This run uses the IHP SG13G2 PDK with a modified .lib file. The gates' delay, capacitance and power values were changed, so the results differ from those of the original IHP SG13G2. The other PDK files (.lef, .gds, wire RC) are unchanged.

--- config.mk ---
export PLATFORM = ihp-sg13g2
export DESIGN_NAME = pipe_hazard_ctrl
export DESIGN_NICKNAME = d
export VERILOG_FILES = /design/src/rtl/pipe_hazard_ctrl.sv
export SDC_FILE = /design/constraint.sdc
export NUM_CORES = 1
export LEC_CHECK = 0
export BUFFER_PORTS_ARGS = -buffer_cell sg13g2_buf_2
export CORE_AREA = 24 24 87 90
export DETAILED_ROUTE_END_ITERATION = 12
export DIE_AREA = 0 0 111 114
export LIB_FILES = /design/modified/sg13g2_stdcell_typ_1p20V_25C.lib
export PLACE_DENSITY_LB_ADDON = 0.08
export SYNTH_ARGS = -nofsm -noshare
export SYNTH_HDL_FRONTEND = slang
export SYNTH_SLANG_ARGS = --single-unit
--- constraint.sdc ---
create_clock -name clk -period 0.8 [get_ports clk]
set_input_delay 0 -clock clk [delete_from_list [all_inputs] [get_ports clk]]
set_output_delay 0 -clock clk [all_outputs]
set_load 0.05 [all_outputs]
--- src/rtl/pipe_hazard_ctrl.sv ---
// pipe_hazard_ctrl: turns the hazard unit's stall request, decode-stage
// branch resolution and HLT detection into pipeline-register controls for a
// 5-stage pipeline. It also drains the pipeline on HLT, holds the halted
// state, and flags stall runs longer than any legal load-use stall.
//
// Optional feature: define PIPE_HAZARD_PERF_CNT_EN to add the stall/flush
// performance counters (stall_cnt, flush_cnt).
//
// Ports:
//   clk            pipeline clock
//   rst            synchronous, active-high reset
//   stallFD        load-use stall request from the hazard unit
//   branch_taken_D branch in D resolved taken this cycle
//   halt_D         HLT decoded in D this cycle
//   pc_en          PC register write enable
//   if_id_en       IF/ID register enable
//   if_id_flush    IF/ID loads a NOP
//   id_ex_bubble   ID/EX loads a NOP with zeroed control
//   halted         processor halted
//   stall_err      sticky: a stall run exceeded MAX_STALL
//   stall_cnt      total stall cycles        (optional feature only)
//   flush_cnt      total branch-flush cycles (optional feature only)
module pipe_hazard_ctrl #(
  parameter int unsigned DRAIN_CYCLES = 3,
  parameter int unsigned MAX_STALL    = 2,
  parameter int unsigned CNT_W        = 16
) (
  input  logic             clk,
  input  logic             rst,
  input  logic             stallFD,
  input  logic             branch_taken_D,
  input  logic             halt_D,
  output logic             pc_en,
  output logic             if_id_en,
  output logic             if_id_flush,
  output logic             id_ex_bubble,
  output logic             halted,
  output logic             stall_err
`ifdef PIPE_HAZARD_PERF_CNT_EN
  ,
  output logic [CNT_W-1:0] stall_cnt,
  output logic [CNT_W-1:0] flush_cnt
`endif
);

  localparam int unsigned DrainW = $clog2(DRAIN_CYCLES + 1);
  localparam logic [1:0]  StallSat = 2'(MAX_STALL + 1);
  localparam logic [1:0]  StallMax = 2'(MAX_STALL);
  localparam logic [DrainW-1:0] DrainLast = DrainW'(DRAIN_CYCLES);

  typedef enum logic [1:0] {
    StRun       = 2'd0,
    StStall     = 2'd1,
    StHaltDrain = 2'd2,
    StHalted    = 2'd3
  } state_e;

  state_e            state_q, state_d;
  logic [1:0]        consec_q, consec_d;
  logic [DrainW-1:0] drain_q, drain_d;
  logic              err_q, err_d;
  logic              do_stall, do_flush;

  always_comb begin
    state_d      = state_q;
    consec_d     = consec_q;
    drain_d      = drain_q;
    err_d        = err_q;
    do_stall     = 1'b0;
    do_flush     = 1'b0;
    pc_en        = 1'b0;
    if_id_en     = 1'b0;
    if_id_flush  = 1'b1;
    id_ex_bubble = 1'b1;
    halted       = 1'b0;

    unique case (state_q)
      StRun, StStall: begin
        if (stallFD) begin
          // Branch/halt operands are not ready yet, so both are ignored.
          do_stall     = 1'b1;
          if_id_flush  = 1'b0;
          state_d      = StStall;
          consec_d     = (consec_q == StallSat) ? consec_q : consec_q + 2'd1;
        end else if (halt_D) begin
          // HLT advances to EX; the fetched instruction behind it is dropped.
          if_id_en     = 1'b1;
          id_ex_bubble = 1'b0;
          state_d      = StHaltDrain;
          drain_d      = DrainW'(1);
          consec_d     = 2'd0;
        end else if (branch_taken_D) begin
          do_flush     = 1'b1;
          pc_en        = 1'b1;
          if_id_en     = 1'b1;
          id_ex_bubble = 1'b0;
          state_d      = StRun;
          consec_d     = 2'd0;
        end else begin
          pc_en        = 1'b1;
          if_id_en     = 1'b1;
          if_id_flush  = 1'b0;
          id_ex_bubble = 1'b0;
          state_d      = StRun;
          consec_d     = 2'd0;
        end
        if (consec_d > StallMax) begin
          err_d = 1'b1;
        end
      end
      StHaltDrain: begin
        drain_d = drain_q + DrainW'(1);
        if (drain_q == DrainLast) begin
          state_d = StHalted;
        end
      end
      StHalted: begin
        halted = 1'b1;
      end
      default: begin
        state_d = StRun;
      end
    endcase

    // Reset overrides the outputs in the same cycle it is asserted.
    if (rst) begin
      pc_en        = 1'b0;
      if_id_en     = 1'b0;
      if_id_flush  = 1'b1;
      id_ex_bubble = 1'b1;
      halted       = 1'b0;
    end
  end

  assign stall_err = err_q & ~rst;

  always_ff @(posedge clk) begin
    if (rst) begin
      state_q  <= StRun;
      consec_q <= 2'd0;
      drain_q  <= '0;
      err_q    <= 1'b0;
    end else begin
      state_q  <= state_d;
      consec_q <= consec_d;
      drain_q  <= drain_d;
      err_q    <= err_d;
    end
  end

`ifdef PIPE_HAZARD_PERF_CNT_EN
  logic [CNT_W-1:0] stall_cnt_q, flush_cnt_q;

  // do_stall/do_flush are only raised in RUN/STALL, so the counters
  // naturally freeze while draining or halted.
  always_ff @(posedge clk) begin
    if (rst) begin
      stall_cnt_q <= '0;
      flush_cnt_q <= '0;
    end else begin
      if (do_stall) stall_cnt_q <= stall_cnt_q + CNT_W'(1);
      if (do_flush) flush_cnt_q <= flush_cnt_q + CNT_W'(1);
    end
  end

  assign stall_cnt = rst ? '0 : stall_cnt_q;
  assign flush_cnt = rst ? '0 : flush_cnt_q;
`else
  logic unused_cnt;
  assign unused_cnt = do_stall ^ do_flush;
`endif

endmodule

--- ihp-sg13g2_excerpts/config.mk ---
# Some lines of ihp-sg13g2/config.mk
# The design's config.mk overrides what is set with ?=.
export DONT_USE_CELLS += \
sg13g2_lgcp_1 \
sg13g2_sighold \
sg13g2_slgcp_1 \
sg13g2_dfrbp_2
export IO_PLACER_V ?= Metal2
export IO_PLACER_H ?= Metal3
export MIN_ROUTING_LAYER    ?= Metal2
export MAX_ROUTING_LAYER    ?= Metal5
--- ihp-sg13g2_excerpts/tech.lef ---
# Some lines of ihp-sg13g2/lef/sg13g2_tech.lef
LAYER Metal1
  TYPE ROUTING ;
  DIRECTION HORIZONTAL ;
  PITCH 0.42 ;
  WIDTH 0.16 ;
END Metal1
LAYER Metal2
  TYPE ROUTING ;
  DIRECTION VERTICAL ;
  PITCH 0.48 ;
  WIDTH 0.20 ;
END Metal2
LAYER Metal3
  TYPE ROUTING ;
  DIRECTION HORIZONTAL ;
  PITCH 0.42 ;
  WIDTH 0.20 ;
END Metal3
LAYER Metal4
  TYPE ROUTING ;
  DIRECTION VERTICAL ;
  PITCH 0.48 ;
  WIDTH 0.20 ;
END Metal4
LAYER Metal5
  TYPE ROUTING ;
  DIRECTION HORIZONTAL ;
  PITCH 0.42 ;
  WIDTH 0.20 ;
END Metal5
# Some lines of ihp-sg13g2/lef/sg13g2_stdcell.lef
SITE CoreSite
  CLASS CORE ;
  SIZE 0.48 BY 3.78 ;
END CoreSite
--- ihp-sg13g2_excerpts/setRC.tcl ---
# Some lines of ihp-sg13g2/setRC.tcl
# kohm/um and pF/um, for estimates until the routed wires are extracted.
set_layer_rc -layer Metal2 -resistance 2.53519E-03 -capacitance 1.69121E-04
set_layer_rc -layer Metal3 -resistance 1.54329E-03 -capacitance 1.82832E-04
set_layer_rc -layer Metal4 -resistance 6.31424E-04 -capacitance 1.66454E-04
set_layer_rc -layer Metal5 -resistance 6.84051E-04 -capacitance 8.57431E-05
set_wire_rc -signal -resistance 2.07259E-03 -capacitance 1.73072E-04
set_wire_rc -clock -resistance 2.48603E-03 -capacitance 1.44812E-04
--- ihp-sg13g2_excerpts/modified/cells.lib ---
/* modified .lib: these are not the original PDK's values */
/* Excerpt of the modified library that the flow read. It holds, for a selection of cell families,
   the type with the most total area after synthesis (run 1). It also covers part of the worst setup
   path after layout (run 1). Some of that path's arcs have their delay table, with only the index
   points near the path's slews and loads. Further tables are examples, with their first few index
   points only. Other cells, attributes and tables are omitted. */
/* /design/modified/sg13g2_stdcell_typ_1p20V_25C.lib (modified) */
library (sg13g2_stdcell_typ_1p20V_25C) {
  delay_model : table_lookup;
  capacitive_load_unit (1,pf);
  leakage_power_unit : "1pW";
  time_unit : "1ns";
  voltage_unit : "1V";
  input_threshold_pct_fall : 50;
  input_threshold_pct_rise : 50;
  nom_voltage : 1.2;
  output_threshold_pct_fall : 50;
  output_threshold_pct_rise : 50;
  slew_lower_threshold_pct_fall : 20;
  slew_lower_threshold_pct_rise : 20;
  slew_upper_threshold_pct_fall : 80;
  slew_upper_threshold_pct_rise : 80;
  power_lut_template (POWER_7x7ds1) {
    variable_1 : input_transition_time;
    variable_2 : total_output_net_capacitance;
  }
  lu_table_template (TIMING_DELAY_7x7ds1) {
    variable_1 : input_net_transition;
    variable_2 : total_output_net_capacitance;
  }
  power_lut_template (passive_POWER_7x1ds1) {
    variable_1 : input_transition_time;
  }
  cell (sg13g2_a21oi_1) {
    area : 9.072;
    cell_leakage_power : 224.375;
    pin (Y) {
      direction : "output";
      function : "!((A1*A2)+B1)";
      timing () {
        related_pin : "A1";
        timing_sense : negative_unate;
        timing_type : combinational;
        cell_rise (TIMING_DELAY_7x7ds1) {
          index_1 ("0.0186, 0.0966");
          index_2 ("0.001, 0.0234, 0.039");
          values ( \
            "0.0511321, 0.194786, 0.292922", \
            "0.0791861, 0.230167, 0.328765" \
          );
        }
      }
      internal_power () {
        related_pin : "B1";
        rise_power (POWER_7x7ds1) {
          index_1 ("0.0186, 0.0966");
          index_2 ("0.001, 0.0234, 0.039");
          values ( \
            "0.00189611, 0.00227442, 0.00223953", \
            "0.00184585, 0.00206401, 0.00210462" \
          );
        }
      }
    }
    pin (A1) {
      direction : "input";
      capacitance : 0.00286322;
    }
    pin (A2) {
      direction : "input";
      capacitance : 0.00289702;
    }
    pin (B1) {
      direction : "input";
      capacitance : 0.00273438;
    }
  }
  cell (sg13g2_and2_1) {
    area : 9.072;
    cell_leakage_power : 293.109;
    pin (X) {
      direction : "output";
      function : "(A*B)";
      timing () {
        related_pin : "A";
        timing_sense : positive_unate;
        timing_type : combinational;
        cell_rise (TIMING_DELAY_7x7ds1) {
          index_1 ("0.0186, 0.0966");
          index_2 ("0.001, 0.0234");
          values ( \
            "0.0735902, 0.149941", \
            "0.109321, 0.186752" \
          );
        }
      }
    }
    pin (A) {
      direction : "input";
      capacitance : 0.00177979;
    }
    pin (B) {
      direction : "input";
      capacitance : 0.00177528;
    }
  }
  cell (sg13g2_buf_4) {
    area : 14.5152;
    cell_leakage_power : 644.346;
    pin (X) {
      direction : "output";
      function : "A";
    }
    pin (A) {
      direction : "input";
      capacitance : 0.00377619;
    }
  }
  cell (sg13g2_buf_8) {
    area : 23.5872;
    pin (X) {
      direction : "output";
      function : "A";
      timing () {
        related_pin : "A";
        timing_sense : positive_unate;
        timing_type : combinational;
        cell_rise (TIMING_DELAY_7x7ds1) {
          index_1 ("0.0186, 0.0966");
          index_2 ("0.001, 0.1872, 0.312");
          values ( \
            "0.0810121, 0.186631, 0.250238", \
            "0.135834, 0.243158, 0.306549" \
          );
        }
      }
    }
    pin (A) {
      direction : "input";
      capacitance : 0.0087371;
    }
  }
  cell (sg13g2_dfrbpq_1) {
    area : 48.9888;
    cell_leakage_power : 1194.61;
    pin (Q) {
      direction : "output";
      function : "IQ";
    }
    pin (CLK) {
      direction : "input";
      capacitance : 0.00246502;
      internal_power () {
        rise_power (passive_POWER_7x1ds1) {
          index_1 ("0.0186, 0.0966, 0.174");
          values ( \
            "0.00994212, 0.00959445, 0.00961821" \
          );
        }
      }
    }
    pin (D) {
      direction : "input";
      capacitance : 0.00126346;
    }
    pin (RESET_B) {
      direction : "input";
      capacitance : 0.00452713;
    }
    ff (IQ,IQN) {
      clear : "RESET_B'";
      clocked_on : "CLK";
      next_state : "D";
    }
  }
  cell (sg13g2_dfrbpq_2) {
    area : 50.8032;
    pin (Q) {
      direction : "output";
      function : "IQ";
      timing () {
        related_pin : "CLK";
        timing_sense : non_unate;
        timing_type : rising_edge;
        cell_fall (TIMING_DELAY_7x7ds1) {
          index_1 ("0.0186, 0.0966");
          index_2 ("0.001, 0.0468");
          values ( \
            "0.166796, 0.229169", \
            "0.204373, 0.266674" \
          );
        }
      }
    }
    pin (CLK) {
      direction : "input";
      capacitance : 0.00247336;
    }
    pin (D) {
      direction : "input";
      capacitance : 0.00126672;
    }
    pin (RESET_B) {
      direction : "input";
      capacitance : 0.00456634;
    }
    ff (IQ,IQN) {
      clear : "RESET_B'";
      clocked_on : "CLK";
      next_state : "D";
    }
  }
  cell (sg13g2_inv_1) {
    area : 5.4432;
    cell_leakage_power : 82.5342;
    pin (Y) {
      direction : "output";
      function : "!(A)";
      timing () {
        related_pin : "A";
        timing_sense : negative_unate;
        timing_type : combinational;
        cell_rise (TIMING_DELAY_7x7ds1) {
          index_1 ("0.0186, 0.0966");
          index_2 ("0.001, 0.0234");
          values ( \
            "0.0195365, 0.0806521", \
            "0.0378417, 0.12101" \
          );
        }
      }
    }
    pin (A) {
      direction : "input";
      capacitance : 0.00220794;
    }
  }
  cell (sg13g2_nand2b_1) {
    area : 9.072;
    cell_leakage_power : 151.769;
    pin (Y) {
      direction : "output";
      function : "!(!A_N*B)";
    }
    pin (A_N) {
      direction : "input";
      capacitance : 0.00224218;
    }
    pin (B) {
      direction : "input";
      capacitance : 0.00302537;
    }
  }
  cell (sg13g2_nand2b_2) {
    area : 14.5152;
    pin (Y) {
      direction : "output";
      function : "!(!A_N*B)";
      timing () {
        related_pin : "B";
        timing_sense : negative_unate;
        timing_type : combinational;
        cell_fall (TIMING_DELAY_7x7ds1) {
          index_1 ("0.0186, 0.0966");
          index_2 ("0.001, 0.0468");
          values ( \
            "0.0335457, 0.157497", \
            "0.059229, 0.207859" \
          );
        }
      }
    }
    pin (A_N) {
      direction : "input";
      capacitance : 0.00219968;
    }
    pin (B) {
      direction : "input";
      capacitance : 0.00561566;
    }
  }
  cell (sg13g2_nor2_1) {
    area : 7.2576;
    cell_leakage_power : 167.505;
    pin (Y) {
      direction : "output";
      function : "!(A+B)";
      internal_power () {
        related_pin : "B";
        rise_power (POWER_7x7ds1) {
          index_1 ("0.0186, 0.0966");
          index_2 ("0.001, 0.0234, 0.039");
          values ( \
            "0.00124528, 0.00147819, 0.00147959", \
            "0.00119877, 0.00133699, 0.00135679" \
          );
        }
      }
    }
    pin (A) {
      direction : "input";
      capacitance : 0.00261498;
    }
    pin (B) {
      direction : "input";
      capacitance : 0.00251039;
    }
  }
  cell (sg13g2_nor2_2) {
    area : 10.8864;
    pin (Y) {
      direction : "output";
      function : "!(A+B)";
      timing () {
        related_pin : "B";
        timing_sense : negative_unate;
        timing_type : combinational;
        cell_rise (TIMING_DELAY_7x7ds1) {
          index_1 ("0.0186, 0.0966");
          index_2 ("0.001, 0.0234, 0.039");
          values ( \
            "0.0295079, 0.0943513, 0.137726", \
            "0.0490057, 0.12658, 0.170929" \
          );
        }
      }
    }
    pin (A) {
      direction : "input";
      capacitance : 0.00499086;
    }
    pin (B) {
      direction : "input";
      capacitance : 0.00481972;
    }
  }
  cell (sg13g2_o21ai_1) {
    area : 9.072;
    cell_leakage_power : 167.165;
    pin (Y) {
      direction : "output";
      function : "!((A1+A2)*B1)";
      timing () {
        related_pin : "A1";
        timing_sense : negative_unate;
        timing_type : combinational;
        cell_rise (TIMING_DELAY_7x7ds1) {
          index_1 ("0.0186, 0.0966, 0.174");
          index_2 ("0.001, 0.0234, 0.039");
          values ( \
            "0.0969202, 0.324259, 0.479927", \
            "0.138255, 0.371246, 0.527324", \
            "0.165132, 0.411459, 0.568109" \
          );
        }
      }
    }
    pin (A1) {
      direction : "input";
      capacitance : 0.00337155;
    }
    pin (A2) {
      direction : "input";
      capacitance : 0.0033406;
    }
    pin (B1) {
      direction : "input";
      capacitance : 0.00320963;
    }
  }
  cell (sg13g2_tiehi) {
    area : 7.2576;
    cell_leakage_power : 112.068;
    pin (L_HI) {
      direction : "output";
      function : "1";
    }
  }
  cell (sg13g2_xnor2_1) {
    area : 14.5152;
    cell_leakage_power : 253.197;
    pin (Y) {
      direction : "output";
      function : "!(A^B)";
      timing () {
        related_pin : "A";
        timing_sense : non_unate;
        timing_type : combinational;
        cell_rise (TIMING_DELAY_7x7ds1) {
          index_1 ("0.0186, 0.0966");
          index_2 ("0.001, 0.0234");
          values ( \
            "0.0440608, 0.150996", \
            "0.0663696, 0.177052" \
          );
        }
      }
    }
    pin (A) {
      direction : "input";
      capacitance : 0.00421634;
    }
    pin (B) {
      direction : "input";
      capacitance : 0.00381623;
    }
  }
}
The following results are with the modified .lib, not the original.
Word-level counts from Yosys, hierarchy flattened:

Index checks and enable logic that the tools add are counted.

* register bits: 7
* bits of input ports: 5
* output and inout bits: 6
* word-level logic and storage cells: 50

* add/sub/neg operators: 2
* magnitude comparators: 1
* equal/unequal tests: 8
* multiplexer cells: 27
* bitwise gates (word level): 2
* reductions and logical operators: 6

Operator list (number)
* 1-bit two-way mux: 17
* 2-bit two-way mux: 8
* 2-bit == test (second input constant): 4
* 2-bit one-hot mux with 2 select lines: 2
* 2-bit != test (second input constant): 3
* 2-bit by 1-bit adder with 2-bit output (second input constant): 2
* 2-bit AND reduction: 2
* 3-bit AND reduction: 1
* 2-bit by 1-bit == test with 1-bit output (second input constant): 1
* 2-bit > comparator (second input constant): 1
* 2-bit logical NOT: 1
* 2-bit nonzero test: 1
* 2-bit OR reduction: 1
* 1-bit bitwise AND: 1
* 1-bit inverter: 1

Logic depth before layout (Yosys ltp):

Gate-level depths: netlist (run 1).

* depth after elaboration: 6
* mapped depth: 3
* depth with buffers taken out: 3

Worst setup path before layout (run 1):

OpenSTA, ideal clock, no wires.

* path type: register to output
* start: register state_q[1]
* end: output pc_en
* arrival time: 0.906 ns
* required time: 0.800 ns
* setup slack: -0.106 ns
* stages on the path, launching flop included: 4
* buffers on the path: 0
* path through: dfrbpq_1 nor2_2 nand2b_2 nor2_1

* word-level cells in the longest chain between the ends: 4
* elaborated cells between the ends (all ways): 5
* those cells by class: eq/ne: 1; mux: 2; reduce/logical: 2

Ends and longest elaborated chain
* from (decl): RTL line 58 `state_e state_q, state_d;`
* from (signal assigned): RTL line 139 `state_q <= StRun;`
* from (signal assigned): RTL line 144 `state_q <= state_d;`
* 2-bit by 1-bit == test with 1-bit output / 2-bit logical NOT (equally long branches): RTL line 77 `unique case (state_q)`
* 2-bit OR reduction *
* 1-bit two-way mux *: RTL line 77
* 1-bit two-way mux *: RTL line 126 `if (rst) begin`
* to (decl): RTL line 33 `output logic pc_en,`

Mark *: on every way between the ends. The rest lies on a longest branch, timed or not.

Worst setup path after layout (run 1):

Ends and elaborated chain as after synthesis.

Cells and area after synthesis (run 1), for the excerpt's cell types:

Cells by type
* dfrbpq_1: number 7, area of all instances 342.9 sq um
* a21oi_1: number 5, area of all instances 45.4 sq um
* nor2_1: number 6, area of all instances 43.5 sq um
* nand2b_1: number 3, area of all instances 27.2 sq um
* and2_1: number 2, area of all instances 18.1 sq um
* inv_1: number 3, area of all instances 16.3 sq um
* buf_4: number 1, area of all instances 14.5 sq um
* nand2b_2: number 1, area of all instances 14.5 sq um
* xnor2_1: number 1, area of all instances 14.5 sq um
* nor2_2: number 1, area of all instances 10.9 sq um
* o21ai_1: number 1, area of all instances 9.1 sq um
* tiehi: number 1, area of all instances 7.3 sq um
* other types (6): number 9, area of all instances 97.9 sq um
* total: number 41, area of all instances 662.2 sq um

Cell delays on the worst setup path of the routed design (run 1):

Extracted parasitics: loads include the wires, and delays are computed at the effective capacitance, not at the whole load.

* path type: register to output
* clock arrival at the launching flip-flop: 0.2247 ns

Arcs
* dfrbpq_2: arc CLK -> Q, edge in and out rise -> fall, input wire delay 0.0000 ns, input slew 0.0729 ns, fanout 5, output load 0.0212 pF, cell delay 0.2203 ns, arrival at the output 0.4450 ns
* nor2_2: arc B -> Y, edge in and out fall -> rise, input wire delay 0.0003 ns, input slew 0.0451 ns, fanout 2, output load 0.0141 pF, cell delay 0.0764 ns, arrival at the output 0.5217 ns
* nand2b_2: arc B -> Y, edge in and out rise -> fall, input wire delay 0.0002 ns, input slew 0.0728 ns, fanout 3, output load 0.0147 pF, cell delay 0.0935 ns, arrival at the output 0.6155 ns
* nor2_2: arc B -> Y, edge in and out fall -> rise, input wire delay 0.0002 ns, input slew 0.0760 ns, fanout 1, output load 0.0101 pF, cell delay 0.0738 ns, arrival at the output 0.6896 ns
* buf_8: arc A -> X, edge in and out rise -> rise, input wire delay 0.0001 ns, input slew 0.0625 ns, fanout 1, output load 0.0558 pF, cell delay 0.1428 ns, arrival at the output 0.8324 ns

* arrival time: 0.8334 ns
* required time: 0.8000 ns
* setup slack: -0.0334 ns

The following results are with the modified .lib, not the original.
==> impl_metrics.yaml, run 1 <==
status:
  outcome: "complete, but fails checks"
  violations: "negative setup slack"
power:
  total_leakage_power_uw: 0.3515
  vdd_drop_max_uv: 1874
  p_clk_share_pct: 20.5
  comb_power_share_pct: 13.5
  seqPwrFrac_pct: 66.0
  switching_share_pct: 22.05
  p_per_area_mw_per_mm2: 744.3
  p_int_uw: 537.6
  switchingPower_uw: 152.1
drt:
  ant_nets: 0
  metal4_length_um: 0
  dr.pass1.iters: 2
  drc: 0
  wl_metal3_um: 690
  wl_metal2_um: 736
  vias: 313
  top_layer_used: "Metal3"
  drt_iter0_markers: 9
  routed_via_density: 4.815
  totalWireLength_um: 1426
  wl_per_cell_um: 21.94
min_path:
  holdCritPathClass: "input port to flip-flop"
floorplan:
  die_w_um: 111
  io_pins: 11
  core_mm2: 0.003803
  num_rows: 16
  dieArea_mm2: 0.01265
  initial_core_util_pct: 17.41
  taps: 0
  fp.dieH_um: 114
critical_path:
  cp-end-kind: "output pin"
  start_kind: "flip-flop"
  critPathKind: "flip-flop to output pin"
  cp_max_fo: 5
  critPathArrivalTime_ps: 830
  crit_required_ps: 800
finish:
  drive_gt1_share_pct: 29.23
  final-seq-area_um2: 344.7
  syn2layout_area_growth_pct: 40.00
  antenna_cells: 0
  layout.nets: 71
  multi_input_area_um2: 292.1
  stdcell_area_um2: 927.2
  fillers: 280
  fin_util_pct: 24.38
grt:
  grt_pass1_wl_um: 2232
  overflow: 0
  grt_pass1_vias: 348
  grt_usage_pct: 1.758
  antenna_found_initial: 0
  grt_max_degree: 9
logic_synthesis:
  synth_top_area_cell: "dfrbpq_1"
  syn_inst: 41
  synth_seq_cells: 7
  ys_seq_area_share_pct: 51.78
  synth_area_um2: 662.3
  synthTopCellsByArea: "dfrbpq_1, a21oi_1, nor2_1, nand2b_1, nor3_1"
  synth_top_area_share_pct: 51.78
  synth.distinct_cells: 18
  yosys_warnings: 1
  syn-mean-instance-area_um2: 16.15
placement:
  dpl_cell_area_um2: 807.4
  numPortBuffers: 10
  dp_slack_ps: 93.91
  gp_congestion: 0.4776
  hpwl_um: 1104
cts:
  clk_pin_slew_ps: 70
  cts-htree-levels: 1
  clock_latency_ps: 220
  clockBufferDepth: 2
  cts_inserted_buffers: 3
  cts.sinks: 7
  root_buffer: "buf_2"
  cts_tree: "done"
sta:
  worst_slack_ps: -33.35
  worst_slew_pin_slew_ps: 126.6
  fmax_mhz: 1200
  finalHoldViolCount: 0
  drv_fanout: 0
  finalMaxSlewViolations: 0
  skew_ps: 7.081
  rsz0062_at_grt: "true"
  max-slew-margin-rel_pct: 94.95
  period_needed_ps: 833.4
  fin_crit_sh_pct: 104.2
  finalSetupViolCount: 4
job:
  maxCapViolCount: 0
==> path summary, 6_finish.rpt <==
path         depth (start not counted)                       end  slack [ps]               startpoint
max                                  4                     pc_en         -30  state_q[1]$_SDFFE_PP0P_
min                                  2  consec_q[0]$_SDFFE_PP0P_          10                      rst
max reg2reg                          4   drain_q[1]$_SDFFE_PP0P_          20  state_q[1]$_SDFFE_PP0P_
min reg2reg                          2        err_q$_SDFFE_PP0P_         290       err_q$_SDFFE_PP0P_
==> synthesized netlist by cell type, drive strengths merged <==
cell,count
xor2,1
a21oi,5
nor3,3
nor2b,2
and2,2
nand2b,4
buf,1
a221oi,1
nand3b,1
a22oi,1
o21ai,1
xnor2,1
dfrbpq,7
nor2,7
tiehi,1
inv,3
==> final cells by class <==
type,instances,area share [%]
sequential,7,37.18
multi-input combinational,29,31.51
timing repair buffer,15,20.16
inverter,3,1.761
clock buffer,4,3.914
tie,7,5.479
==> routing by layer <==
metal / global-route usage (%) / vias up
Metal1: - / 181
Metal2: 4.011 / 132
Metal3: 3.126 / 0
Metal4: 0 / 0
Metal5: 0 / -
==> power groups by stage <==
| stage | Sequential (uW) | Clock (uW) | Combinational (uW) |
|---|---|---|---|
| final | 456 | 141 | 93.1 |
| after global routing | 456 | 166 | 106 |
| after CTS | 455 | 148 | 93.7 |
| after detailed placement | 465 | 0 | 80.7 |
| after global placement | 465 | 0 | 83.1 |
| after floorplan | 461 | 0 | 56.9 |
==> registers in the layout (all words and copies together) (netlist names) <==
name      cells
consec_q      2
drain_q       2
state_q       2
err_q         1
==> layout by cell type, fill, tap and decap left out <==
cell      n
a22oi_1   1
buf_4     3
nor2_1    5
nand3b_1  1
o21ai_1   1
nand2b_2  1
and2_1    2
nor2_2    2
a221oi_1  1
dfrbpq_1  6
buf_2     8
nor2b_1   2
dfrbpq_2  1
tiehi     7
a21oi_1   5
buf_8     3
nand2b_1  3
buf_1     5
xor2_1    1
xnor2_1   1
nor3_2    1
inv_1     3
nor3_1    2
==> metrics by stage <==
step / instances / setup TNS, ps / hold slack [ps] / power, uW
final: 65 / -81.09 / 11.16 / 690.1
after global routing: 65 / -580.1 / 7.427 / 727.6
after CTS: 65 / -90.41 / 8.530 / 697.0
after detailed placement: 59 / 0 / 239.0 / 545.2
after global placement: 59 / 0 / 250.8 / 548.3
after floorplan: 47 / 0 / 66.07 / 518.2
==> worst max-delay path, stage by stage (launching register included) <==
cell and delay, ps:
dfrbpq_2 220, nor2_2 80, nand2b_2 90, nor2_2 70, buf_8 140
==> repair_timing <==
action / CTS / global route
pin swaps: 1 / 0
setup endpoints to repair: 5 / 7
gates resized for setup: 10 / 1
hold buffers: 0 / 0
setup buffers: 2 / 0
==> cell families (layout without fill, tap and decap cells) <==
kind of cell	count (synthesis)	in the layout	synth area share [%]
buffers and inverters	4	22	4.658
DFF	7	7	51.78
other	1	7	1.096
xor gates and xnor gates	2	2	4.384
and+or+nand+nor	19	19	26.03
AOI/OAI and AO/OA	8	8	12.05
Power figures use the tool's default switching activity.
==> run 2: changes to the inputs <==
--- a/config.mk
+++ b/config.mk
@@ -11,6 +11,7 @@
 export DIE_AREA = 0 0 111 114
 export LIB_FILES = /design/modified/sg13g2_stdcell_typ_1p20V_25C.lib
 export PLACE_DENSITY_LB_ADDON = 0.08
+export SKIP_CTS_REPAIR_TIMING = 1
 export SYNTH_ARGS = -nofsm -noshare
 export SYNTH_HDL_FRONTEND = slang
 export SYNTH_SLANG_ARGS = --single-unit
The following results are with the modified .lib, not the original.
==> run 2 against run 1 <==
- the run still ends with negative setup slack unresolved
- fmax decreased by 2.3%
- register-to-register slack about the same
- setup slack got worse by 20 ps
- hold slack improved by 1.8 ps
- clock skew decreased by 1.4 ps
- critical path depth unchanged
- clock power about the same
==> impl_metrics.yaml, run 2 (same netlist as run 1, synthesis figures left out) <==
cts:
  cts_tree: "done"
  cts-htree-levels: 1
  root_buffer: "buf_2"
  clk_pin_slew_ps: 70
  clockBufferDepth: 2
  cts_inserted_buffers: 3
  clock_latency_ps: 220
  cts.sinks: 7
power:
  switchingPower_uw: 152.7
  switching_share_pct: 22.09
  p_clk_share_pct: 20.5
  total_leakage_power_uw: 0.3495
  seqPwrFrac_pct: 66.0
  power.total_uw: 691.2
  vdd_drop_max_uv: 1884
  p_int_uw: 538.2
  p_per_area_mw_per_mm2: 739.7
  comb_power_share_pct: 13.5
critical_path:
  regToRegSetupSlack_ps: 30
  r2r_start: "state_q[1]$_SDFFE_PP0P_"
  crit_chain: "nor2_2 > nand2b_2 > nor2_2 > buf_8"
  critPathKind: "flip-flop to output pin"
  critPathMaxStageDelay_ps: 220
  cpMostUsedCell: "nor2_2"
  crit_required_ps: 800
  cp_max_fo: 6
  cp-end-kind: "output pin"
  start_kind: "flip-flop"
  r2r_end: "drain_q[1]$_SDFFE_PP0P_"
  critPathArrivalTime_ps: 850
  cpMaxStageDelayCell: "dfrbpq_2"
  reg2reg_depth: 4
finish:
  layout.nets: 72
  final_cell_mix: "buf_2, tiehi, dfrbpq_1, buf_1"
  syn2layout_area_growth_pct: 41.10
  reg_top3: "consec_q: 2 flops, drain_q: 2 flops, state_q: 2 flops"
  fin_util_pct: 24.57
  drive_gt1_share_pct: 28.79
  stdcell_area_um2: 934.4
  layout_commonest_cell: "buf_2"
  antenna_cells: 0
status:
  outcome: "complete, but fails checks"
  violations: "negative setup slack"
sta:
  worst_slack_ps: -52.91
  finalMaxSlewViolations: 0
  rsz0062_at_grt: "true"
  fmax_mhz: 1172
  fin_crit_sh_pct: 106.6
  period_needed_ps: 852.9
  finalSetupTns_ps: -155.2
  worst_slew_pin_slew_ps: 126.7
  finalSetupViolCount: 5
  max-slew-margin-rel_pct: 94.95
  skew_ps: 5.644
  drv_fanout: 0
  finalHoldViolCount: 0
floorplan:
  die_w_um: 111
  initial_core_util_pct: 17.41
  dieArea_mm2: 0.01265
  num_rows: 16
  core_mm2: 0.003803
  fp.dieH_um: 114
  taps: 0
  io_pins: 11
drt:
  routed_via_density: 4.667
  drc: 0
  dr.pass1.iters: 2
  ant_nets: 0
  vias: 308
  wl_per_cell_um: 21.47
  totalWireLength_um: 1417
  drt_iter0_markers: 6
placement:
  gp_congestion: 0.4776
  dp_slack_ps: 93.91
  hpwl_um: 1104
  numPortBuffers: 10
  dpl_cell_area_um2: 807.4
grt:
  grt_max_degree: 9
  grt_pass1_wl_um: 2088
  antenna_found_initial: 0
  grt_pass1_vias: 336
  grt_usage_pct: 1.643
  overflow: 0
job:
  maxCapViolCount: 0
min_path:
  holdCritPathClass: "input port to flip-flop"
  min_path_cells: 2
  holdPathEnd: "consec_q[0]$_SDFFE_PP0P_"
  hp-start: "rst"
==> run 2: cell count changes in the layout (fill, tap and decap cells not counted) <==
cell | before | now
buf_1 | 5 | 6
==> run 2: area by class of cell <==
| cell class | count | area, um2 |
|---|---|---|
| inverter | 3 | 16.33 |
| fill | 282 | 2869 |
| multi-input combinational | 29 | 292.1 |
| tie | 7 | 50.80 |
| sequential | 7 | 344.7 |
| clock buffer | 4 | 36.29 |
| timing repair buffer | 16 | 194.1 |
==> run 2: power by group through the flow <==
| stage | clock (uW) | sequential [uW] | combinational, uW |
|---|---|---|---|
| global placement | 0 | 465 | 83.1 |
| CTS | 148 | 455 | 81.2 |
| global route | 166 | 456 | 106 |
| floorplan | 0 | 461 | 56.9 |
| finish | 142 | 456 | 93.5 |
| detailed placement | 0 | 465 | 80.7 |
==> run 2: how the worst max path moves through the flow <==
| stage | startpoint | end | slack, ps | cells past startpoint |
|---|---|---|---|---|
| after floorplan | state_q[1]$_SDFFE_PP0P_ | halted | 10 | 2 |
| after global placement | state_q[1]$_SDFFE_PP0P_ | halted | 80 | 3 |
| after detailed placement | state_q[1]$_SDFFE_PP0P_ | halted | 90 | 3 |
| after CTS | state_q[1]$_SDFFE_PP0P_ | halted | -180 | 3 |
| after global routing | state_q[1]$_SDFFE_PP0P_ | pc_en | -150 | 4 |
| final | state_q[1]$_SDFFE_PP0P_ | pc_en | -50 | 4 |
==> run 2: critical path: cells and delay by family, from the launching register on <==
| kind | cells | cell delay, ps |
|---|---|---|
| flops | 1 | 220 |
| buf+inv | 1 | 140 |
| simple gates | 3 | 260 |
==> run 2: stage by stage <==
step	hold WS (ps)	instances
floorplan	66.07	47
global route	7.427	66
detailed placement	239.0	59
global placement	250.8	59
finish	13.00	66
CTS	1.041	63
==> run 2: per-layer routing <==
layer	global-route usage, %	routed length, um
Metal4	0	4
Metal2	3.664	742
Metal5	0	0
Metal3	2.984	670
==> run 3: changes to the inputs <==
--- a/config.mk
+++ b/config.mk
@@ -11,6 +11,7 @@
 export DIE_AREA = 0 0 111 114
 export LIB_FILES = /design/modified/sg13g2_stdcell_typ_1p20V_25C.lib
 export PLACE_DENSITY_LB_ADDON = 0.08
+export SETUP_SLACK_MARGIN = 0.3
 export SKIP_CTS_REPAIR_TIMING = 1
 export SYNTH_ARGS = -nofsm -noshare
 export SYNTH_HDL_FRONTEND = slang
The following results are with the modified .lib, not the original.
==> run 3 against run 2 <==
- clock skew is 0.89 ps higher
- sequential power hardly changed
- highest routed layer unchanged
- via count is 6.5% higher
- critical endpoint unchanged
- the run ends with negative hold slack, negative setup slack unresolved
- hold slack worse by 16 ps
- clock power hardly changed
==> impl_metrics.yaml, run 3 (same netlist as run 1, synthesis figures left out) <==
status:
  outcome: "complete, but fails checks"
  violations: "negative hold slack, negative setup slack"
sta:
  fin_hold_ws_ps: -2.781
  max-slew-margin-rel_pct: 94.57
  drv_fanout: 0
  fmax_mhz: 1189
  period_needed_ps: 841.3
  finalMaxSlewViolations: 0
  finalHoldViolCount: 1
  worst_slack_ps: -41.34
  fin_crit_sh_pct: 105.2
  worst_slew_pin_slew_ps: 136.1
  skew_ps: 6.539
  finalSetupViolCount: 4
  rsz0062_at_grt: "true"
finish:
  final-seq-area_um2: 344.7
  fillers: 278
  antenna_cells: 0
  drive_gt1_share_pct: 33.33
  layout.nets: 75
  layout_commonest_cell: "buf_2"
  reg_top3: "consec_q: 2 flops, drain_q: 2 flops, state_q: 2 flops"
  multi_input_area_um2: 303.0
  syn2layout_area_growth_pct: 47.95
  fin_cells: 69
  final_cell_mix: "buf_2, buf_1, tiehi"
grt:
  grt_pass1_vias: 341
  grt_max_degree: 9
  grt_pass1_wl_um: 2037
  antenna_found_initial: 0
  overflow: 0
  grt_usage_pct: 1.676
critical_path:
  cpMaxStageDelayCell: "dfrbpq_2"
  critPathKind: "flip-flop to output pin"
  crit_required_ps: 800
  critPathMaxStageDelay_ps: 220
  critPathArrivalTime_ps: 840
  crit_chain: "nor2_2 > nand2b_2 > nor2_2 > buf_8"
  cpMostUsedCell: "nor2_2"
  start_kind: "flip-flop"
  cp_max_fo: 5
  cp-end-kind: "output pin"
job:
  maxCapViolCount: 0
cts:
  cts-htree-levels: 1
  clock_latency_ps: 230
  cts_inserted_buffers: 3
  cts_tree: "done"
  root_buffer: "buf_2"
  cts.sinks: 7
  clockBufferDepth: 2
  clk_pin_slew_ps: 70
placement:
  hpwl_um: 1057
  dpl.cell_count: 58
  dp_slack_ps: 130.5
  numPortBuffers: 10
  gp_congestion: 0.5078
power:
  p_per_area_mw_per_mm2: 708.9
  vdd_drop_max_uv: 2024
  total_leakage_power_uw: 0.3469
drt:
  routed_via_density: 4.754
  vias: 328
  totalWireLength_um: 1369
  wl_per_cell_um: 19.84
  drt_iter0_markers: 7
  drc: 0
  ant_nets: 0
  dr.pass1.iters: 2
floorplan:
  dieArea_mm2: 0.01265
  fp.dieH_um: 114
  die_w_um: 111
  initial_core_util_pct: 17.41
  io_pins: 11
  taps: 0
  core_mm2: 0.003803
  num_rows: 16
min_path:
  holdCritPathClass: "input port to flip-flop"
run 3: where the power goes:
group          total [uW]  internal [uW]  switching [uW]
logic                98.2           36.1            62.1
registers             456            445            10.9
clock network         140           60.3            79.8
run 3: critical path: cells and delay by family, from the launching register on:
kind          cells  cell delay, ps
flops             1             220
buf+inv           1             140
simple gates      3             250
run 3: layout make-up:
cell class | count | share of cell area, %
clock buffer | 4 | 3.704
inverter | 3 | 1.852
multi-input combinational | 29 | 30.93
sequential | 7 | 35.19
tie | 7 | 5.185
timing repair buffer | 19 | 23.15
run 3: per-layer routing:
metal,vias up,GRT usage (%),routed length (um)
Metal4,0,0,9
Metal3,2,3.183,717
Metal1,188,-,-
Metal2,138,3.548,642
Metal5,-,0,0
run 3: final timing paths:
| check | startpoint | endpoint | slack [ps] | cells after the start |
|---|---|---|---|---|
| setup / recovery | state_q[1]$_SDFFE_PP0P_ | pc_en | -40 | 4 |
| hold / removal | rst | consec_q[1]$_SDFFE_PP0P_ | -3 | 2 |
| setup reg to reg | state_q[1]$_SDFFE_PP0P_ | drain_q[1]$_SDFFE_PP0P_ | 0 | 5 |
| hold reg to reg | consec_q[1]$_SDFFE_PP0P_ | consec_q[1]$_SDFFE_PP0P_ | 320 | 2 |
run 3: per-stage QoR:
stage	area (um2)	TNS [ps]	util (%)	total power, uW	hold WS, ps
4_1_cts	851.0	-548.3	22.38	687.3	-18.61
3_3_place_gp	814.7	0	21.42	550.7	266.2
5_1_grt	979.8	-518.5	25.76	728.7	-5.839
6_report	979.8	-72.44	25.76	694.6	-2.781
2_1_floorplan	723.9	0	-	521.1	63.01
3_5_place_dp	814.7	0	21.42	546.9	236.7
